[config.mk]
export PLATFORM = ihp-sg13g2
export DESIGN_NAME = serial_adder64_ctrl_flat
export DESIGN_NICKNAME = d
export VERILOG_FILES = /design/src/rtl/serial_adder64_ctrl_pkg.sv /design/src/rtl/serial_adder64_ctrl_if.sv /design/src/rtl/serial_adder64_ctrl_full_adder4.sv /design/src/rtl/serial_adder64_ctrl.sv /design/src/flat_wrapper.sv
export SDC_FILE = /design/constraint.sdc
export NUM_CORES = 1
export LEC_CHECK = 0
export ABC_AREA = 1
export ABC_CLOCK_PERIOD_IN_PS = 1700
export BUFFER_PORTS_ARGS = -buffer_cell sg13g2_buf_2
export CORE_MARGIN = 18
export CORE_UTILIZATION = 55
export DETAILED_ROUTE_END_ITERATION = 12
export PLACE_DENSITY = 0.88
export SYNTH_ARGS = -nofsm -noshare
export SYNTH_HDL_FRONTEND = slang
export SYNTH_SLANG_ARGS = --single-unit
export TNS_END_PERCENT = 10
[constraint.sdc]
create_clock -name clk -period 1.7 [get_ports clk]
set_clock_uncertainty 0.2 [all_clocks]
set_input_delay 0.085 -clock clk [delete_from_list [all_inputs] [get_ports clk]]
set_output_delay 0.085 -clock clk [all_outputs]
set_load 0.1 [all_outputs]
[src/rtl/serial_adder64_ctrl_pkg.sv]
`default_nettype none
// ============================================================================
//  Module      : serial_adder64_ctrl_pkg
//  Description : Shared constants and state encoding for the digit-serial
//                add/subtract controller.
//                c_SLICE       bits handled per step (ripple slice width)
//                c_WIDTH       default operand width
//                c_STEPS       steps per operation at default width
//                c_CNT_W       step counter width at default width
//                state_t       IDLE / RUN / DONE, 2-bit encoding
//                steps_for()   steps needed for an arbitrary width
//  Revision    : 1.0 - initial release
// ============================================================================
package serial_adder64_ctrl_pkg;

    localparam int c_SLICE = 4;
    localparam int c_WIDTH = 64;
    localparam int c_STEPS = c_WIDTH / c_SLICE;
    localparam int c_CNT_W = $clog2(c_STEPS);

    typedef enum logic [1:0] {
        ST_IDLE = 2'd0,
        ST_RUN  = 2'd1,
        ST_DONE = 2'd2
    } state_t;

    function automatic int steps_for(input int width);
        return width / c_SLICE;
    endfunction

endpackage
`default_nettype wire

[src/rtl/serial_adder64_ctrl_if.sv]
`default_nettype none
// ============================================================================
//  Module      : serial_adder64_ctrl_if
//  Description : Request/result bundle for the serial adder controller.
//                Request : in_valid, in_ready, a, b, sub, cin
//                Result  : out_valid, out_ready, sum, cout, ovf
//                Status  : busy
//                master  : requester/consumer side (drives operands, out_ready)
//                slave   : controller side
//  Revision    : 1.0 - initial release
// ============================================================================
interface serial_adder64_ctrl_if #(
    parameter int WIDTH = 64
);
    logic             in_valid;
    logic             in_ready;
    logic [WIDTH-1:0] a;
    logic [WIDTH-1:0] b;
    logic             sub;
    logic             cin;
    logic             out_valid;
    logic             out_ready;
    logic [WIDTH-1:0] sum;
    logic             cout;
    logic             ovf;
    logic             busy;

    modport master (
        output in_valid, a, b, sub, cin, out_ready,
        input  in_ready, out_valid, sum, cout, ovf, busy
    );

    modport slave (
        input  in_valid, a, b, sub, cin, out_ready,
        output in_ready, out_valid, sum, cout, ovf, busy
    );
endinterface
`default_nettype wire

[src/rtl/serial_adder64_ctrl_full_adder4.sv]
`default_nettype none
// ============================================================================
//  Module      : full_adder4
//  Description : 4-bit ripple-carry slice (FullAdder4).
//                i_a, i_b  slice operands
//                i_cin     carry into bit 0
//                o_s       slice sum
//                o_cout    carry out of bit 3
//                o_c3      carry into bit 3 (for signed overflow detection)
//  Revision    : 1.0 - initial release
// ============================================================================
module full_adder4 (
    input  wire logic [3:0] i_a,
    input  wire logic [3:0] i_b,
    input  wire logic       i_cin,
    output logic      [3:0] o_s,
    output logic            o_cout,
    output logic            o_c3
);
    logic [4:0] w_c;

    assign w_c[0] = i_cin;

    for (genvar i = 0; i < 4; i++) begin : g_bit
        assign o_s[i]     = i_a[i] ^ i_b[i] ^ w_c[i];
        assign w_c[i + 1] = (i_a[i] & i_b[i]) | (w_c[i] & (i_a[i] ^ i_b[i]));
    end

    assign o_cout = w_c[4];
    assign o_c3   = w_c[3];
endmodule
`default_nettype wire

[src/rtl/serial_adder64_ctrl.sv]
`default_nettype none
// ============================================================================
//  Module      : serial_adder64_ctrl
//  Description : Digit-serial WIDTH-bit add/subtract. One 4-bit ripple slice
//                is reused over WIDTH/4 cycles, LSB slice first.
//                clk   rising-edge clock
//                rst   synchronous active-high reset
//                bus   slave view of serial_adder64_ctrl_if:
//                      in_valid/in_ready + a, b, sub, cin  (request)
//                      out_valid/out_ready + sum, cout, ovf (result)
//                      busy (RUN or DONE)
//                WIDTH must be a multiple of 4.
//  Revision    : 1.0 - initial release
// ============================================================================
module serial_adder64_ctrl
    import serial_adder64_ctrl_pkg::*;
#(
    parameter int WIDTH = 64
) (
    input  wire logic              clk,
    input  wire logic              rst,
    serial_adder64_ctrl_if.slave   bus
);
    localparam int c_NSTEP = steps_for(WIDTH);
    localparam int c_CW    = (c_NSTEP > 1) ? $clog2(c_NSTEP) : 1;

    state_t             r_state;
    state_t             w_state_nxt;
    logic [c_CW-1:0]    r_cnt;
    logic [WIDTH-1:0]   r_a;
    logic [WIDTH-1:0]   r_b;
    logic [WIDTH-1:0]   r_sum;
    logic               r_carry;
    logic               r_cout;
    logic               r_ovf;

    logic               w_in_ready;
    logic               w_out_valid;
    logic               w_busy;
    logic               w_accept;
    logic               w_last;
    logic [3:0]         w_s;
    logic               w_co;
    logic               w_c3;

    assign w_accept = bus.in_valid && w_in_ready;
    assign w_last   = (r_cnt == c_CW'(c_NSTEP - 1));

    // Slice operands always come from the bottom of the shift registers.
    full_adder4 u_fa4 (
        .i_a    (r_a[3:0]),
        .i_b    (r_b[3:0]),
        .i_cin  (r_carry),
        .o_s    (w_s),
        .o_cout (w_co),
        .o_c3   (w_c3)
    );

    always_ff @(posedge clk) begin
        if (rst) begin
            r_state <= ST_IDLE;
        end else begin
            r_state <= w_state_nxt;
        end
    end

    always_comb begin
        w_state_nxt = r_state;
        w_in_ready  = 1'b0;
        w_out_valid = 1'b0;
        w_busy      = 1'b0;
        case (r_state)
            ST_IDLE: begin
                w_in_ready = 1'b1;
                if (bus.in_valid) begin
                    w_state_nxt = ST_RUN;
                end
            end
            ST_RUN: begin
                w_busy = 1'b1;
                if (w_last) begin
                    w_state_nxt = ST_DONE;
                end
            end
            ST_DONE: begin
                w_busy      = 1'b1;
                w_out_valid = 1'b1;
                if (bus.out_ready) begin
                    w_state_nxt = ST_IDLE;
                end
            end
            default: begin
                w_state_nxt = ST_IDLE;
            end
        endcase
    end

    // Datapath. The sum is built by shifting each slice result in from the
    // top, so after the final step slice k sits at bits [4k+3:4k].
    always_ff @(posedge clk) begin
        if (rst) begin
            r_a     <= '0;
            r_b     <= '0;
            r_sum   <= '0;
            r_carry <= 1'b0;
            r_cout  <= 1'b0;
            r_ovf   <= 1'b0;
            r_cnt   <= '0;
        end else if (w_accept) begin
            r_a     <= bus.a;
            r_b     <= bus.b ^ {WIDTH{bus.sub}};
            r_carry <= bus.sub | bus.cin;
            r_sum   <= '0;
            r_cout  <= 1'b0;
            r_ovf   <= 1'b0;
            r_cnt   <= '0;
        end else if (r_state == ST_RUN) begin
            r_a     <= r_a >> c_SLICE;
            r_b     <= r_b >> c_SLICE;
            r_sum   <= {w_s, r_sum[WIDTH-1:c_SLICE]};
            r_carry <= w_co;
            if (w_last) begin
                r_cout <= w_co;
                r_ovf  <= w_co ^ w_c3;
                r_cnt  <= '0;
            end else begin
                r_cnt  <= r_cnt + c_CW'(1);
            end
        end
    end

    assign bus.in_ready  = w_in_ready;
    assign bus.out_valid = w_out_valid;
    assign bus.busy      = w_busy;
    assign bus.sum       = r_sum;
    assign bus.cout      = r_cout;
    assign bus.ovf       = r_ovf;
endmodule
`default_nettype wire

[src/flat_wrapper.sv]
// flat-port wrapper written by rule: the top's interface ports become plain ports
module serial_adder64_ctrl_flat import serial_adder64_ctrl_pkg::*;
#(
    parameter int WIDTH = 64
)
  (clk, rst, bus_in_valid, bus_a, bus_b, bus_sub, bus_cin, bus_out_ready, bus_in_ready, bus_out_valid, bus_sum, bus_cout, bus_ovf, bus_busy);
  serial_adder64_ctrl_if #(.WIDTH(WIDTH)) bus_i ();
  input  wire logic clk;
  input  wire logic rst;
  input wire logic [$bits(bus_i.in_valid)-1:0] bus_in_valid;
  input wire logic [$bits(bus_i.a)-1:0] bus_a;
  input wire logic [$bits(bus_i.b)-1:0] bus_b;
  input wire logic [$bits(bus_i.sub)-1:0] bus_sub;
  input wire logic [$bits(bus_i.cin)-1:0] bus_cin;
  input wire logic [$bits(bus_i.out_ready)-1:0] bus_out_ready;
  output wire logic [$bits(bus_i.in_ready)-1:0] bus_in_ready;
  output wire logic [$bits(bus_i.out_valid)-1:0] bus_out_valid;
  output wire logic [$bits(bus_i.sum)-1:0] bus_sum;
  output wire logic [$bits(bus_i.cout)-1:0] bus_cout;
  output wire logic [$bits(bus_i.ovf)-1:0] bus_ovf;
  output wire logic [$bits(bus_i.busy)-1:0] bus_busy;
  assign bus_i.in_valid = bus_in_valid;
  assign bus_i.a = bus_a;
  assign bus_i.b = bus_b;
  assign bus_i.sub = bus_sub;
  assign bus_i.cin = bus_cin;
  assign bus_i.out_ready = bus_out_ready;
  assign bus_in_ready = bus_i.in_ready;
  assign bus_out_valid = bus_i.out_valid;
  assign bus_sum = bus_i.sum;
  assign bus_cout = bus_i.cout;
  assign bus_ovf = bus_i.ovf;
  assign bus_busy = bus_i.busy;
  serial_adder64_ctrl #(.WIDTH(WIDTH)) u_core (.clk(clk), .rst(rst), .bus(bus_i));
endmodule
Yosys cells after proc, flatten, opt, wreduce, memory -nomap -nowiden
Cells that the tools add are included.
Word-level totals
  flip-flop bits (word level): 201
  bits in latches: 0
  RAM bits: 0
  memory bits (read-only): 0
  bits of input ports: 134
  output and inout bits: 69
  logic and storage cells: 59
  memories: 0
Cells by class
  $add $sub $neg: 1
  multiply operators: 0
  divide/modulo/power cells: 0
  $lt $le $gt $ge: 0
  equal/unequal tests: 6
  shift-type cells: 0
  multiplexer cells: 14
  bitwise logic cells: 23
  reductions and logical operators: 7
Operators with widths (count)
  2-to-1 mux 64 bit: 4
  bitwise XOR 64 bit: 1
  bitwise XOR 1 bit: 9
  bitwise AND 1 bit: 8
  2-to-1 mux 2 bit: 3
  case mux 2 bit (3 select lines): 1
  2-to-1 mux 1 bit: 5
  OR 1 bit: 5
  adder 4 x 1 -> 4 bit, second input constant: 1
  equality test 4 bit, second input constant: 1
  2-to-1 mux 4 bit: 1
  inequality test 2 bit, second input constant: 2
  OR reduction 2 bit: 2
  AND reduction 3 bit: 1
  equality test 2 x 1 -> 1 bit, second input constant: 1
  equality test 2 bit, second input constant: 1
  logical NOT 2 bit: 1
  inequality test 2 x 1 -> 1 bit, second input constant: 1
  AND reduction 2 bit: 1
  nonzero test 2 bit: 1
  logical AND 1 bit: 1

Logic depth before layout (Yosys ltp)
Gate-level depths: netlist (run 1).
  depth after elaboration: 11
  depth in mapped cells: 13
  gate-level depth less buffers: 12

Cells and area by module
From an unflattened synthesis (run 1), not the netlist that was laid out.
Second synthesis, totals
  cells, all modules: 1364
  area total of the unflattened synthesis: 21618.4 µm²
Modules (own cells, without submodules)
  serial_adder64_ctrl: instances 1, cells an instance 1340, area each 21382.6 µm², seq. area each 9846.7 µm²
  full_adder4: instances 1, cells an instance 24, area each 235.9 µm², seq. area each 0.0 µm²

Least setup slack after synthesis (run 1)
OpenSTA, ideal clock, no wires.
  path kind: register to output
  from: reg u_core.r_state[1]
  to: out bus_busy
  arrival: 1368 ps
  data required time: 1415 ps
  setup slack: 47 ps
  cell stages (with the launch flop): 3
  path buffers: 0
  cell sequence: dfrbpq_1 nor2b_1 nand2b_1
On the way
  cells in the longest elaborated chain, start to end: 3
  elaborated cells on any way between the ends: 4
  those cells by class: eq/ne: 2; mux: 1; reduce/logical: 1
RTL lines
  start: declaration: line serial_adder64_ctrl.sv:27  | state_t r_state;
  start signal: assignment: line serial_adder64_ctrl.sv:63  | r_state <= w_state_nxt;
  equality test 2 bit / equality test 2 x 1 -> 1 bit (equally long branches): line serial_adder64_ctrl.sv:72  | case (r_state)
  OR reduction 2 bit (no source line) (*)
  2-to-1 mux 1 bit (*): line serial_adder64_ctrl.sv:72
  end: declaration: line flat_wrapper.sv:21  | output wire logic [$bits(bus_i.busy)-1:0] bus_busy;
Every way passes the cells marked *; elsewhere a longest branch is shown, timed or not.

Final worst setup path (run 1)
  from: reg u_core.r_state[1]
  to: reg u_core.r_a[32]
On the way
  cells in the longest elaborated chain, start to end: 4
  elaborated cells on any way between the ends: 6
  those cells by class: eq/ne: 1; mux: 2; reduce/logical: 3
RTL lines
  logical NOT 2 bit: line serial_adder64_ctrl.sv:72
  2-to-1 mux 1 bit: line serial_adder64_ctrl.sv:72
  logical AND 1 bit: line serial_adder64_ctrl.sv:46  | assign w_accept = bus.in_valid && w_in_ready;
  2-to-1 mux 64 bit / nonzero test 2 bit (equally long branches)
  end signal: assignment: line serial_adder64_ctrl.sv:110  | r_a <= bus.a;
  end signal: assignment: line serial_adder64_ctrl.sv:118  | r_a <= r_a >> c_SLICE;
  end: declaration: line serial_adder64_ctrl.sv:30  | logic [WIDTH-1:0] r_a;
Several ways; a longest one is shown, not always the timed one.
A chain may end at the register's enable or synchronous reset.

==> results of run 1 <==
==> layer usage <==
metal	global-route usage	vias to the layer above
Metal1	-	4643
Metal2	0.367	4524
Metal3	0.173	678
Metal4	0.0294	6
Metal5	0	-
==> cell usage after synthesis (all sizes together) <==
master / count / share of area
xnor2: 26 / 0.022
nor2b: 32 / 0.017
tiehi: 1 / 0.00042
nand2b: 2 / 0.0010
nor3: 4 / 0.0021
buf: 86 / 0.051
dfrbpq: 201 / 0.57
xor2: 40 / 0.033
or2: 1 / 0.00052
inv: 19 / 0.0070
a221oi: 53 / 0.044
a21oi: 139 / 0.073
a22oi: 72 / 0.045
nand2: 175 / 0.074
nand3: 5 / 0.0026
o21ai: 11 / 0.0057
nor2: 124 / 0.053
a21o: 4 / 0.0029
==> registers in the layout (all words and copies together) (netlist names) <==
| signal | flops |
|---|---|
| u_core.r_cnt | 4 |
| u_core.bus.ovf | 1 |
| u_core.r_b | 64 |
| u_core.bus.sum | 64 |
| u_core.r_carry | 1 |
| u_core.bus.cout | 1 |
| u_core.r_a | 64 |
| u_core.r_state | 2 |
==> logic make-up after synthesis <==
logic type	count (synthesis)
XOR/XNOR	66
other	1
AO/OA/AOI/OAI	279
AND/OR/NAND/NOR	343
flip-flops	201
buffers and inverters	105
==> worst min-delay path by stage <==
| stage | startpoint | end | slack, ps | cells after the start |
|---|---|---|---|---|
| 2_1_floorplan | bus_a[60] | u_core.r_a[60] | 10 | 2 |
| 5_1_grt | bus_sub | u_core.r_b[7] | 100 | 5 |
| 3_3_place_gp | bus_a[60] | u_core.r_a[60] | 80 | 3 |
| 4_1_cts | bus_sub | u_core.r_b[7] | 70 | 5 |
| 3_5_place_dp | bus_a[61] | u_core.r_a[61] | 90 | 3 |
| 6_report | bus_sub | u_core.r_b[7] | 90 | 5 |
==> per-stage QoR <==
stage | std cells | hold slack (ps) | util | instance area, sq um
after CTS | 1620 | 70.5 | 0.796 | 24500
after detailed placement | 1450 | 86.1 | 0.678 | 20900
after floorplan | 1195 | 13.4 | - | 18800
after global placement | 1449 | 84.2 | 0.678 | 20900
final | 1622 | 94.9 | 0.797 | 24600
after global routing | 1622 | 102 | 0.797 | 24600
==> report_power, final <==
group,internal [W],switching (W),total (W)
clock network,0.00268,0.00144,0.00412
registers,0.00670,0.000104,0.00680
logic,0.000535,0.000688,0.00122
total,0.00992,0.00223,0.0122
==> what timing repair did <==
action                                 in CTS  in global routing
setup buffers                               1                  2
pin swaps                                   1                  1
setup endpoints to repair                   1                 73
hold buffers                              134                  0
endpoints found under the hold margin     137                  0
gates resized for setup                     0                  8
==> final cells by class <==
| cell class | count | area [sq um] |
|---|---|---|
| clock buffer | 34 | 1430 |
| clock inverter | 1 | 5.44 |
| fill | 1075 | 6240 |
| inverter | 19 | 122 |
| multi-input combinational | 688 | 6520 |
| sequential | 201 | 9850 |
| tie | 201 | 1460 |
| timing repair buffer | 478 | 5160 |
==> worst max-delay path, delay by kind of cell (launching register included) <==
family,cells,cell delay (ps)
buf+inv,4,630
compound gates,2,260
flops,1,210
simple gates,2,200
==> summary.md, run 1 <==
| Metric | Value |
|---|---|
| Relative slew margins | 0.899 |
| First DRT Iteration DRCs | 1052 |
| Vias per cell | 6.07 |
| CTS clock-pin slew for the worst setup and hold paths | 30 ps |
| Synthesized flop and latch total | 201 |
| Static Leak | 608 nW |
| Chip height | 214 um |
| R2R Path End | u_core.r_a[32] |
| Metal4 WL post-DR | 5.47 mm |
| # DRC | 0 |
| Final worst path period need | 1630 ps |
| Clock Sink Count | 201 |
| Initial antenna violation count | 0 |
| Required time worst endpoint | 1660 ps |
| Peak Freq | 0.612 GHz |
| Die span in x | 214 um |
| H-tree levels | 2 |
| Row Count | 46 |
| Sequential-to-total area share from yosys stat | 0.566 |
| DP Worst Slack | 142 ps |
| Largest net degree at the start of global routing | 9 |
| Main combinational cell family by area after synthesis | compound AO/OA/AOI/OAI gates |
| Worst-skew pair later-pin latency | 300 ps |
| Final net count | 1754 |
| CP max FO | 8 |
| Worst setup path endpoint | u_core.r_a[32] |
| Max Cap Viol | 0 |
| Initial core utilization | 0.565 |
| Commonest non-fill, non-tap cell in the layout | buf_2 |
| Final hold violation count | 0 |
| Final setup margin | 67.1 ps |
| IO Count | 203 |
| Result of the run | completed |
| Setup_tns | 0 ps |
| RSZ-0062 raised after global routing | false |
| R2R cell count | 8 |
| Core region area | 30800 sq um |
| Library cells used by synthesis | 25 |
| Avg WL per Cell | 29.4 um |
| Endpoint class of the critical path | flip-flop |
| Layout Area Growth over Synthesis | 41.2% |
| Flop2flop setup slack | 70 ps |
| Setup-violating endpoint count in the final report | 0 |
| Worst EP arrival | 1590 ps |
| Wire length on Metal3 | 17.7 mm |
| Mux contribution to synthesized area | 0 |
| Area of the mapped netlist | 17400 sq um |
| Power density over the cells | 495 nW/um^2 |
| Worst-Margin Slew | 254 ps |
| Total Routed Length | 47.7 mm |
| Cell count after synthesis | 995 |
| Hold Path Class | in -> reg |
| Final Max Tran Viols | 0 |
| Total Routing Usage GR | 0.136 |
| Largest stage delay on the critical path | 220 ps |
| Mean area per synthesized cell | 17.5 sq um |
| Vias in the first global route | 9627 |
| Crit path cell chain | nor2_2 -> nand2_1 -> inv_4 -> buf_1 -> buf_1 -> buf_1 -> a22oi_1 -> a21oi_1 |
| RePlAce Congestion | 0.548 |
| Most used cell, CP | buf_1 |
| DP HPWL | 28.8 mm |
| Post-route ant nets | 0 |
| Initial DRT Pass Iterations | 5 |
| Worst path slowest cell | buf_1 |
| Number of synthesis warnings | 1 |
| Die area | 45700 sq um |
| Setup crit start kind | flip-flop |
| Metal2 Wirelength | 24.5 mm |
| First-pass GRT wire length | 71.2 mm |
| Max-fanout violation count | 0 |
| Share of post-route cells with drive strength above 1 | 0.166 |
| Complex-gate fraction of the synthesized area | 0.170 |
| ANT cells | 0 |
| Reg2reg start | u_core.r_state[1] |
| XOR/XNOR Fraction of Synth Area | 0.0551 |
| Root Buffer | buf_8 |
| Simple-gate share of the synthesized area | 0.150 |
| Final Cycle Share | 0.961 |
| Peak VDD IR | 9.13 mV |
| Critical Path Start | u_core.r_state[1] |
| Maximum buffer depth of the clock tree | 3 |
| Overflow after GRT | 0 |
| CP Class | reg -> reg |
| Total power | 0.0122 W |
| # port buffers | 202 |
| Top Layer Used | Metal5 |
| Most frequent cells in the layout | 216 x buf_2, 201 x dfrbpq_1, 201 x tiehi, 172 x nand2_1, 139 x a21oi_1 |
| Routed via count | 9851 |
| CTS tree | built |
| Number of CTS-inserted buffers | 31 |
| TAP cells | 0 |
Power figures use the tool's default switching activity.
==> run 2: changes to the inputs <==
- CAP_MARGIN: unset -> 25
- MAX_ROUTING_LAYER: unset -> Metal4
==> run 2 against run 1 <==
  * Clock-buffer cell count unchanged
  * Die area unchanged
  * Combinational power about the same
  * Utilization unchanged
  * Global-route usage increased by 5.2 points
  * Routed wire length about the same
  * First-iteration DRC count decreased by 2.9%
  * Final area unchanged
  * Flip-flop and latch count unchanged
  * Non-clock buffer count unchanged
  * Critical endpoint unchanged
  * Largest cell class unchanged
==> summary.md, run 2 (same netlist as run 1, synthesis figures left out) <==
| Metric | Value |
|---|---|
| H-tree levels | 2 (unchanged) |
| RePlAce Congestion | 0.684 (was 0.548) |
| Metal2 Wirelength | 24.4 mm (was 24.5 mm) |
| Peak Freq | 0.608 GHz (was 0.612 GHz) |
| Worst EP arrival | 1600 ps (was 1590 ps) |
| Most used cell, CP | buf_1 (unchanged) |
| Fillers | 1075 (unchanged) |
| CP max FO | 8 (unchanged) |
| # port buffers | 202 (unchanged) |
| Vias per cell | 6.11 (was 6.07) |
| ANT cells | 0 (unchanged) |
| Overflow after GRT | 0 (unchanged) |
| First DRT Iteration DRCs | 1022 (was 1052) |
| Power density over the cells | 495 nW/um^2 (about the same) |
| First-pass GRT wire length | 71.4 mm (was 71.2 mm) |
| Setup crit start kind | flip-flop (unchanged) |
| Total power | 0.0122 W (about the same) |
| Core region area | 30800 sq um (unchanged) |
| Initial antenna violation count | 0 (unchanged) |
| Number of CTS-inserted buffers | 31 (unchanged) |
| Worst path slowest cell | buf_1 (unchanged) |
| Maximum buffer depth of the clock tree | 3 (unchanged) |
| Die span in x | 214 um (unchanged) |
| DP Worst Slack | 142 ps (unchanged) |
| Max-fanout violation count | 0 (unchanged) |
| Final net count | 1754 (unchanged) |
| Commonest non-fill, non-tap cell in the layout | buf_2 (unchanged) |
| Wire length on Metal3 | 17.7 mm (about the same) |
| Die area | 45700 sq um (unchanged) |
| Cell family with most CP delay | buffers and inverters (unchanged) |
| Post-route ant nets | 0 (unchanged) |
| Final setup margin | 56.0 ps (was 67.1 ps) |
| Total Routing Usage GR | 0.189 (was 0.136) |
| DP HPWL | 28.8 mm (unchanged) |
| Required time worst endpoint | 1660 ps (about the same) |
| Final Max Tran Viols | 0 (unchanged) |
| Setup-violating endpoint count in the final report | 0 (unchanged) |
| Worst-skew pair later-pin latency | 310 ps (was 300 ps) |
| Vias in the first global route | 9671 (was 9627) |
| Final worst path period need | 1640 ps (was 1630 ps) |
| Share of post-route cells with drive strength above 1 | 0.166 (unchanged) |
| Final Cycle Share | 0.967 (was 0.961) |
| CTS clock-pin slew for the worst setup and hold paths | 30 ps (about the same) |
| # DRC | 0 (unchanged) |
| Largest stage delay on the critical path | 220 ps (about the same) |
| Most frequent cells in the layout | 216 x buf_2, 201 x dfrbpq_1, 201 x tiehi, 172 x nand2_1, 139 x a21oi_1 (unchanged) |
| Peak VDD IR | 9.13 mV (about the same) |
| Static Leak | 608 nW (unchanged) |
| Largest net degree at the start of global routing | 9 (unchanged) |
| Initial DRT Pass Iterations | 5 (unchanged) |
| Relative slew margins | 0.894 (was 0.899) |
| Hold Path Class | in -> reg (unchanged) |
| Placed inst area | 20900 sq um (unchanged) |
| Row Count | 46 (unchanged) |
| Root Buffer | buf_8 (unchanged) |
| CP Class | reg -> reg (unchanged) |
| Avg WL per Cell | 29.4 um (about the same) |
| Initial core utilization | 0.565 (unchanged) |
| Total Routed Length | 47.7 mm (about the same) |
| Worst-Margin Slew | 266 ps (was 254 ps) |
| TAP cells | 0 (unchanged) |
| Final hold violation count | 0 (unchanged) |
| RSZ-0062 raised after global routing | false (unchanged) |
| Endpoint class of the critical path | flip-flop (unchanged) |
| Setup_tns | 0 ps (unchanged) |
| Final Cell Area | 24600 sq um (unchanged) |
| Hold WS | 90.8 ps (was 94.9 ps) |
| Routed via count | 9912 (was 9851) |
| Clock Sink Count | 201 (unchanged) |
| Result of the run | completed (unchanged) |
| Layout Area Growth over Synthesis | 41.2% (unchanged) |
| CP bufs+invs | 4 (unchanged) |
| Crit path cell chain | nor2_2 -> nand2_1 -> inv_4 -> buf_1 -> buf_1 -> buf_1 -> a22oi_1 -> a21oi_1 (unchanged) |
| Metal4 WL post-DR | 5.66 mm (was 5.47 mm) |
| Chip height | 214 um (unchanged) |
| IO Count | 203 (unchanged) |
| Max Cap Viol | 0 (unchanged) |
| CTS tree | built (unchanged) |
run 2: final cells by class:
cell class,count,area [sq um],area share
clock buffer,34,1430,0.0584
clock inverter,1,5.44,0.000222
inverter,19,122,0.00495
multi-input combinational,688,6520,0.266
sequential,201,9850,0.401
tie,201,1460,0.0594
timing repair buffer,478,5160,0.210
run 2: worst reg2reg max path: stages (launching register included):
cell	delay, ps
dfrbpq_1	210
nor2_2	80
nand2_1	130
inv_4	80
buf_1	170
buf_1	170
buf_1	220
a22oi_1	140
a21oi_1	120
run 2: what timing repair did:
| item | in CTS | in global routing |
|---|---|---|
| hold buffers | 134 | 0 |
| setup endpoints to repair | 1 | 74 |
| endpoints found under the hold margin | 137 | 0 |
| setup buffers | 1 | 2 |
| pin swaps | 1 | 1 |
| gates resized for setup | 0 | 8 |
run 2: metrics by stage:
stage	utilization	std cells
after floorplan	-	1195
after global placement	0.678	1449
after detailed placement	0.678	1450
after CTS	0.796	1620
after global routing	0.797	1622
final	0.797	1622
run 2: report_power, final:
group | switching (W) | internal (W) | total (W)
combinational | 0.000687 | 0.000535 | 0.00122
clock | 0.00144 | 0.00268 | 0.00413
sequential | 0.000105 | 0.00670 | 0.00681
run 2: routing by layer:
metal   up-vias  part of all wire  global-route usage
Metal1     4643                 -                   -
Metal2     4570              0.51               0.370
Metal3      699              0.37               0.173
Metal4        0              0.12              0.0284
Metal5        -                 0                   -
run 2: final timing paths:
check | cells past startpoint | slack, ps | endpoint | from
min | 5 | 90 | u_core.r_b[7] | bus_sub
max reg2reg | 8 | 60 | u_core.r_a[32] | u_core.r_state[1]
max | 8 | 60 | u_core.r_a[32] | u_core.r_state[1]
min reg2reg | 2 | 100 | u_core.bus.sum[1] | u_core.bus.sum[1]
